File: src/rtl/or_reduce_scheduler.sv
// or_reduce_scheduler: shares one registered DW-bit OR-reduction unit between NREQ requesters.
// Round-robin by default; define OR_SCHED_FIXED_PRIO_EN for fixed priority (lowest index wins).
//
// state   | meaning
// IDLE    | arbitrate among req_valid, accept one operand
// ISSUE   | operand held on or_in_o while the OR unit samples it
// CAPTURE | register OR result and owner id into the response
// RESP    | hold response until rsp_ready
module or_reduce_scheduler #(
  parameter int NREQ = 4,
  parameter int DW   = 6,
  localparam int IDW = $clog2(NREQ)
) (
  input  logic               clk_in,
  input  logic               rst_in,
  input  logic [NREQ-1:0]    req_valid,
  input  logic [NREQ*DW-1:0] req_data,
  output logic [NREQ-1:0]    req_ready,
  output logic [DW-1:0]      or_in_o,
  input  logic               or_out_i,
  output logic               rsp_valid,
  input  logic               rsp_ready,
  output logic [IDW-1:0]     rsp_id,
  output logic               rsp_data
);

  localparam logic [1:0] S_IDLE    = 2'd0;
  localparam logic [1:0] S_ISSUE   = 2'd1;
  localparam logic [1:0] S_CAPTURE = 2'd2;
  localparam logic [1:0] S_RESP    = 2'd3;

  logic [1:0]     state_q;
  logic [IDW-1:0] id_q;
  logic [IDW-1:0] last_grant;
  logic [IDW-1:0] winner;
  logic [IDW-1:0] cand;
  logic [DW-1:0]  winner_data;
  logic           accept;

  // Later candidates overwrite earlier ones, so the loop runs from farthest to nearest.
  always_comb begin
    winner = '0;
    cand   = '0;
`ifdef OR_SCHED_FIXED_PRIO_EN
    for (int k = NREQ - 1; k >= 0; k--) begin
      cand = IDW'(k);
      if (req_valid[cand]) winner = cand;
    end
`else
    for (int k = NREQ; k >= 1; k--) begin
      cand = IDW'((int'(last_grant) + k) % NREQ);
      if (req_valid[cand]) winner = cand;
    end
`endif
  end

  always_comb begin
    winner_data = '0;
    for (int k = 0; k < NREQ; k++) begin
      if (winner == IDW'(k)) winner_data = req_data[k*DW +: DW];
    end
  end

  assign accept = (state_q == S_IDLE) && (|req_valid);

  always_comb begin
    req_ready = '0;
    if (accept) req_ready[winner] = 1'b1;
  end

  always_ff @(posedge clk_in) begin
    if (rst_in) begin
      state_q    <= S_IDLE;
      or_in_o    <= '0;
      rsp_valid  <= 1'b0;
      rsp_id     <= '0;
      rsp_data   <= 1'b0;
      id_q       <= '0;
      last_grant <= IDW'(NREQ - 1);
    end else begin
      case (state_q)
        S_IDLE: begin
          if (accept) begin
            or_in_o    <= winner_data;
            id_q       <= winner;
            last_grant <= winner;
            state_q    <= S_ISSUE;
          end
        end
        S_ISSUE: begin
          state_q <= S_CAPTURE;
        end
        S_CAPTURE: begin
          rsp_data  <= or_out_i;
          rsp_id    <= id_q;
          rsp_valid <= 1'b1;
          or_in_o   <= '0;
          state_q   <= S_RESP;
        end
        S_RESP: begin
          if (rsp_ready) begin
            rsp_valid <= 1'b0;
            state_q   <= S_IDLE;
          end
        end
        default: state_q <= S_IDLE;
      endcase
    end
  end

endmodule

File: config.mk
export PLATFORM = ihp-sg13g2
export DESIGN_NAME = or_reduce_scheduler
export DESIGN_NICKNAME = d
export VERILOG_FILES = /design/src/rtl/or_reduce_scheduler.sv
export SDC_FILE = /design/constraint.sdc
export NUM_CORES = 1
export LEC_CHECK = 0
export BUFFER_PORTS_ARGS = -buffer_cell sg13g2_buf_2
export CAP_MARGIN = 40
export CORE_AREA = 18 18 81 84
export CTS_BUF_LIST = sg13g2_buf_8
export DETAILED_ROUTE_END_ITERATION = 6
export DIE_AREA = 0 0 99 102
export PLACE_DENSITY = 0.72
export SLEW_MARGIN = 0
export SYNTH_ARGS = -nofsm -noshare
export SYNTH_HDL_FRONTEND = slang
export SYNTH_SLANG_ARGS = --single-unit
File: constraint.sdc
create_clock -name clk_in -period 1.7 [get_ports clk_in]
set_input_delay 0.255 -clock clk_in [delete_from_list [all_inputs] [get_ports clk_in]]
set_output_delay 0.255 -clock clk_in [all_outputs]
set_load 0.02 [all_outputs]
Word level (Yosys, flattened, before mapping). Index checks and enable logic that the tools add are counted.

Word-level logic and storage cells: 62. Input bits: 32. Flip-flop bits (word level): 16. Output and inout port bits: 14.

Order comparisons: 6. Equality and inequality tests: 8. Muxes and demuxes: 26. Add/subtract/negate cells: 4. Reduce and logical (&&, ||, !) cells: 11.

Operators by type and width (count): 6-bit two-way mux (5); 2-bit by 3-bit < comparator with 1-bit output, second input constant (5); 2-bit two-way mux (6); 6-bit case mux with 2 select lines (1); 1-bit binary-select mux with 2-bit select (4); 2-bit equality test, second input constant (4); 2-bit case mux with 4 select lines (1); 2-bit AND reduction (4); 1-bit two-way mux (6); 2-bit by 1-bit adder with 2-bit output, second input constant (2); 2-bit adder, second input constant (2); 2-bit by 1-bit equality test with 1-bit output, second input constant (2); 2-bit logical NOT (2); 4-bit two-way mux (1); 2-bit inequality test, second input constant (2); 2-bit nonzero test (2); 4-bit OR reduction (1); 1-bit demux with 2-bit select (1); 2-bit by 1-bit >= comparator with 1-bit output, second input constant (1); 1-bit logical AND (2); 1-bit case mux with 2 select lines (1).

Longest topological paths before layout. Gate-level depths: netlist of the first run.

Word-level depth: 14. Gate-level depth with buffers: 8. Depth with buffers taken out: 6.

Least setup slack after synthesis of the first run. Ideal clock, no wire load.

Path type: input -> output. Start: input req_valid[3]. End: output req_ready[0]. Cell stages on the path: 5. Setup slack: 522 ps. Arrival: 923 ps. Data required time: 1445 ps. Path buffers: 0. Path through: or2_1 nor3_1 nand2b_1 a21oi_2 nor2b_1.

Longest elaborated chain between the ends: 11. Elaborated cells on any way between the ends: 20. Classes of those cells: order compare: 2; mux: 15; reduce/logical: 3.

RTL lines: start: declaration (RTL line 16) `input logic [NREQ-1:0] req_valid,`; 1-bit binary-select mux with 2-bit select (RTL line 52) `if (req_valid[cand]) winner = cand;`; 1-bit two-way mux (implied by the code) (RTL line 52); 2-bit two-way mux (4 in a row) (RTL line 52); 2-bit by 3-bit < comparator with 1-bit output (implied by the code) / 2-bit by 1-bit >= comparator with 1-bit output (equally long branches) (RTL line 68) `if (accept) req_ready[winner] = 1'b1;`; 1-bit logical AND (implied by the code) (RTL line 68); 1-bit two-way mux (implied by the code) (RTL line 68); 1-bit demux with 2-bit select (RTL line 68); 4-bit two-way mux (*) (RTL line 68); end: declaration (RTL line 18) `output logic [NREQ-1:0] req_ready,`.

Every way passes the cells marked *; elsewhere a longest branch is shown, timed or not. The select of a mux whose other input is x is not followed.

Worst setup path after layout of the first run. Same ends and word-level chain as after synthesis.

==> flow_metrics.tcl, run 1 <==
set metrics [dict create \
    ant_nets 0 \
    powerDensity_mw_per_mm2 466 \
    ys_ff_latch 16 \
    r2r-end "or_in_o[5]" \
    h-tree-depth 2 \
    place_hpwl_um 3320 \
    whs_endpoint "id_q[1]" \
    routed_wl_um 3950 \
    synth_comb_area_leader "simple AND/OR/NAND/NOR gates" \
    stdcell_count 168 \
    postSynthCellCount 102 \
    slowest_stage "a21oi_2" \
    placedCellCount 163 \
    grt_pass1_vias 918 \
    max-cap-violations 0 \
    r2r_cells 7 \
    cpMostUsedCell "buf_2" \
    worstPathRequired_ns 1.44 \
    wl_per_cell_um 23.5 \
    fin_tns_setup_ns 0 \
    crit_type "primary input to primary output" \
    clockBufferDepth 2 \
    setup_slack_ns 0.288 \
    first_pass_iters 4 \
    ir_drop_mv 2.99 \
    core-area_mm2 0.00401 \
    drc 0 \
    area_delta_synth_final_pct 32.7 \
    min_from "id_q[1]" \
    layout-drive-gt1-share 0.363 \
    die_y_um 102 \
    critPathBufInv 2 \
    final_max_slew_viol_count 0 \
    ys_seq_area_frac 0.440 \
    r2r_slack_ns 0.38 \
    cpPeakStageDelay_ns 0.22 \
    rsz0062_at_grt "no" \
    cts.sinks 16 \
    period_minus_slack_ns 1.41 \
    cts_setup_buffers 0 \
    numCtsBuffers 5 \
    synthMuxAreaShare 0.160 \
    hold_viol 0 \
    arrival_ns 1.16 \
    grt-ovfl-total 0 \
    final-setup-viol-count 0 \
    clk_pin_slew_ns 0.02 \
    period_share 0.831 \
    tightest_slew_ns 0.290 \
    antenna_found_initial 0 \
    taps 0 \
    portBuffers 45 \
    grt_usage 0.0573 \
    crit_fanout 8 \
    dp_slack_ns 0.303 \
    vias 889 \
    cts_tree "built" \
    fin_skew_ns 0.000868 \
    max_clock_freq_mhz 708 \
    relSlewSlack 0.884 \
    gp_congestion 0.590 \
    power_mw 1.10 \
    cts-root-buf "buf_8" \
    io_pins 46 \
    hold_buffers 0 \
    final_nets 202 \
    r2r_start "last_grant[1]" \
    fp-row-count 17 \
    clk_latency_ns 0.14 \
    antenna_cells 0 \
    synth-compound-area-share 0.114 \
    dieArea_mm2 0.0101 \
    yosys.area_share.simple 0.216 \
    synth_area_per_cell_um2 17.5 \
    grt_start_max_net_pins 9 \
    holdPathStages 2 \
    yosys_warnings 1 \
    endpoint_kind "primary output" \
    ys_types 24 \
    cp_top_family "simple AND/OR/NAND/NOR gates" \
    routed_via_density 5.29 \
    cp-startpoint "req_valid[3]" \
    cts.repair.resized 0 \
    grt_pass1_wl_um 6150 \
    drv_fanout 0 \
    path_cells "buf_2 > or2_1 > nor3_1 > nand2b_1 > a21oi_2 > nor2b_1 > buf_2" \
    p_leak_nw 114 \
    synth_xor_area_frac 0 \
    startpoint_type "primary input" \
    status "complete, no violations" \
    drt_iter0_drc 29 \
    synth_area_mm2 0.00178 \
    utilization 0.589 \
    die_w_um 99 \
    min_path_type "register to register" \
    start_util 0.444 \
]
[cells in the mapped netlist]
| cell type | count | area [um^2] |
|---|---|---|
| a22oi_1 | 7 | 75.9 |
| dfrbpq_1 | 16 | 784 |
| or2_1 | 2 | 18.1 |
| buf_4 | 3 | 43.5 |
| and2_1 | 1 | 9.07 |
| mux2_2 | 7 | 140 |
| nor2b_1 | 6 | 54.4 |
| and3_1 | 1 | 12.7 |
| nand3_1 | 2 | 18.1 |
| nor2b_2 | 1 | 12.7 |
| nor2_2 | 2 | 21.8 |
| nor3_1 | 2 | 18.1 |
| nand2_1 | 9 | 65.3 |
| tiehi | 1 | 7.26 |
| a21o_1 | 1 | 12.7 |
| nor2_1 | 4 | 29.0 |
| buf_16 | 1 | 45.4 |
| nand2b_1 | 4 | 36.3 |
| o21ai_1 | 3 | 27.2 |
| a21oi_2 | 1 | 14.5 |
| a21oi_1 | 8 | 72.6 |
| mux2_1 | 8 | 145 |
| inv_1 | 5 | 27.2 |
| nand3b_1 | 7 | 88.9 |
[layout make-up]
| type | count | area (um^2) |
|---|---|---|
| Fill cell | 240 | 1650 |
| Multi-Input combinational cell | 76 | 873 |
| Sequential cell | 16 | 784 |
| Timing Repair Buffer | 50 | 445 |
| Clock buffer | 5 | 118 |
| Tie cell | 16 | 116 |
| Inverter | 5 | 27.2 |
[cells by family after synthesis]
group / after synthesis
and+or+nand+nor: 41
AOI/OAI and AO/OA: 20
DFF: 16
muxes: 15
buffers and inverters: 9
other: 1
[routing by layer]
metal,routed length [um],global-route usage,up-vias
Metal4,38,0,0
Metal2,2310,0.152,390
Metal1,-,-,489
Metal3,1600,0.0840,10
Metal5,0,0,-
[tightest hold or removal path: cells and delay by family (launching register included)]
kind	cells	cell delay, ns
simple gates	1	0.04
compound gates	1	0.05
flops	1	0.18
[cells in the final DEF (no fill, tap or decap), types with 6 or more instances in the layout]
cell and n:
a21oi_1 8, a22oi_1 7, buf_2 45, dfrbpq_1 16
mux2_1 8, mux2_2 7, nand2_1 9, nand3b_1 7
nor2b_1 6, tiehi 16
[worst max path at each step]
stage | to | slack (ns) | cells past startpoint
final | req_ready[0] | 0.29 | 7
after global routing | req_ready[0] | 0.19 | 7
after CTS | req_ready[0] | 0.30 | 7
after detailed placement | req_ready[0] | 0.30 | 7
after global placement | or_in_o[0] | 0.35 | 8
after floorplan | req_ready[0] | 0.52 | 5
[sequential cells by signal (all words and copies together), names as in the netlist]
register	count
rsp_id	2
or_in_o	6
state_q	2
last_grant	2
rsp_data	1
rsp_valid	1
id_q	2
[per-stage QoR]
| step | area [um^2] | hold WS (ns) |
|---|---|---|
| after floorplan | 1890 | 0.274 |
| after global placement | 2240 | 0.301 |
| after detailed placement | 2240 | 0.301 |
| after CTS | 2360 | 0.313 |
| after global routing | 2360 | 0.322 |
| final | 2360 | 0.308 |
[power by group]
group / internal (mW) / switching [mW]
Sequential: 0.557 / 0.0155
Clock: 0.216 / 0.100
Combinational: 0.107 / 0.105
Total: 0.880 / 0.221
Note: power is estimated with default switching activity, not from simulation.
==> run 2, diff against run 1 <==
==> constraint.sdc (replaced) <==
create_clock -name clk_in -period 1.3 [get_ports clk_in]
set_input_delay 0.195 -clock clk_in [delete_from_list [all_inputs] [get_ports clk_in]]
set_output_delay 0.195 -clock clk_in [all_outputs]
set_load 0.02 [all_outputs]
==> flow_metrics.tcl, run 2 (synthesized netlist as in run 1, its figures left out) <==
set metrics [dict create \
    antenna_found_initial 0 \
    ir_drop_mv 5.51 \
    rsz0062_at_grt "yes" \
    crit_fanout 6 \
    first_pass_iters 5 \
    hold_viol 0 \
    max-cap-violations 0 \
    fin_skew_ns 0.00325 \
    portBuffers 45 \
    grt_usage 0.0560 \
    clockBufferDepth 2 \
    gp_congestion 0.592 \
    wirelength_metal2_um 2200 \
    ant_nets 0 \
    clk_pin_slew_ns 0.02 \
    area_delta_synth_final_pct 37.6 \
    period_share 0.947 \
    cts_tree "built" \
    placed_cell_area_mm2 0.00225 \
    final_area_mm2 0.00245 \
    fp-row-count 17 \
    power_mw 1.47 \
    drv_fanout 0 \
    tightest_slew_ns 0.264 \
    endpoint_kind "primary output" \
    metal3_wirelength_um 1600 \
    grt_start_max_net_pins 9 \
    powerDensity_mw_per_mm2 600 \
    crit_type "register to primary output" \
    r2r_cells 7 \
    clk_latency_ns 0.14 \
    dp_slack_ns 0.0340 \
    dieArea_mm2 0.0101 \
    cp-endpoint "req_ready[0]" \
    layout-drive-gt1-share 0.382 \
    layout_commonest_cell "buf_2" \
    max_clock_freq_mhz 812 \
    stdcell_count 173 \
    setup_slack_ns 0.0692 \
    start_util 0.444 \
    startpoint_type "register" \
    worstPathRequired_ns 1.11 \
    p_leak_nw 114 \
    min_path_type "primary input to register" \
    top_register "or_in_o" \
    mostFrequentLayoutCells "buf_2 (44), tiehi (16), dfrbpq_1 (15), nand2_1 (9)" \
    h-tree-depth 2 \
    core-area_mm2 0.00401 \
    cts-root-buf "buf_8" \
    cts.sinks 16 \
    fin_tns_setup_ns 0 \
    r2r_start "last_grant[1]" \
    drc 0 \
    period_minus_slack_ns 1.23 \
    r2r_slack_ns 0.08 \
    numCtsBuffers 5 \
    die_y_um 102 \
    routed_wl_um 3830 \
    r2r-end "or_in_o[0]" \
    antenna_cells 0 \
    arrival_ns 1.04 \
    dr_wl_metal4_um 38 \
    routed_via_density 4.99 \
    largest_reg_flops 6 \
    die_w_um 99 \
    final_nets 207 \
    status "complete, no violations" \
    grt_pass1_wl_um 5900 \
    cp-startpoint "last_grant[1]" \
    place_hpwl_um 3140 \
    final-setup-viol-count 0 \
    placedCellCount 164 \
    final_max_slew_viol_count 0 \
    grt-ovfl-total 0 \
    fill_cells 219 \
    grt_pass1_vias 902 \
    relSlewSlack 0.895 \
    io_pins 46 \
    wl_per_cell_um 22.2 \
    taps 0 \
    vias 864 \
    drt_iter0_drc 71 \
]
-- run 2: cell types whose count changed in the layout (fill, tap and decap cells not counted), sizes merged --
cell / before / now
buf: 55 / 60
-- run 2: critical path: stages, from the launching register on --
cell      delay [ns]
dfrbpq_2        0.20
mux2_1          0.18
a22oi_1         0.09
o21ai_1         0.09
buf_4           0.11
buf_8           0.08
nor2b_1         0.05
buf_2           0.11
-- run 2: repair_timing --
action / CTS / global route
pin swaps: 0 / 3
gates resized for setup: 2 / 5
endpoints found under the setup margin: 2 / 9
setup buffers: 2 / 2
hold buffers: 0 / 0
-- run 2: layout make-up --
class	count	area [um^2]	share of cell area
multi-input combinational	76	884	0.361
sequential	16	786	0.321
timing repair buffer	55	519	0.212
clock buffer	5	118	0.0481
tie	16	116	0.0474
inverter	5	27.2	0.0111
-- run 2: power by group --
part | switching (mW) | internal [mW]
sequential | 0.0186 | 0.730
combinational | 0.142 | 0.162
clock | 0.135 | 0.282
total | 0.296 | 1.17
-- run 2: how the worst min path moves through the flow --
stage	start	endpoint	slack [ns]	cells past startpoint
floorplan	id_q[1]	id_q[1]	0.27	2
global placement	id_q[1]	id_q[1]	0.29	2
detailed placement	id_q[1]	id_q[1]	0.30	2
CTS	rsp_ready	state_q[0]	0.29	4
global route	rsp_ready	state_q[1]	0.30	3
finish	rsp_ready	state_q[1]	0.30	3
-- run 2: per-stage QoR --
| stage | hold slack (ns) | util |
|---|---|---|
| 3_5_place_dp | 0.303 | 0.562 |
| 3_3_place_gp | 0.290 | 0.562 |
| 4_1_cts | 0.293 | 0.597 |
| 2_1_floorplan | 0.274 | - |
| 5_1_grt | 0.301 | 0.611 |
| 6_report | 0.300 | 0.611 |
-- run 2: routing by layer --
layer	part of all wire	vias up	global-route usage
Metal3	0.42	8	0.0873
Metal2	0.57	358	0.142
Metal4	0.0099	0	0
Metal5	0	-	0
Metal1	-	498	-
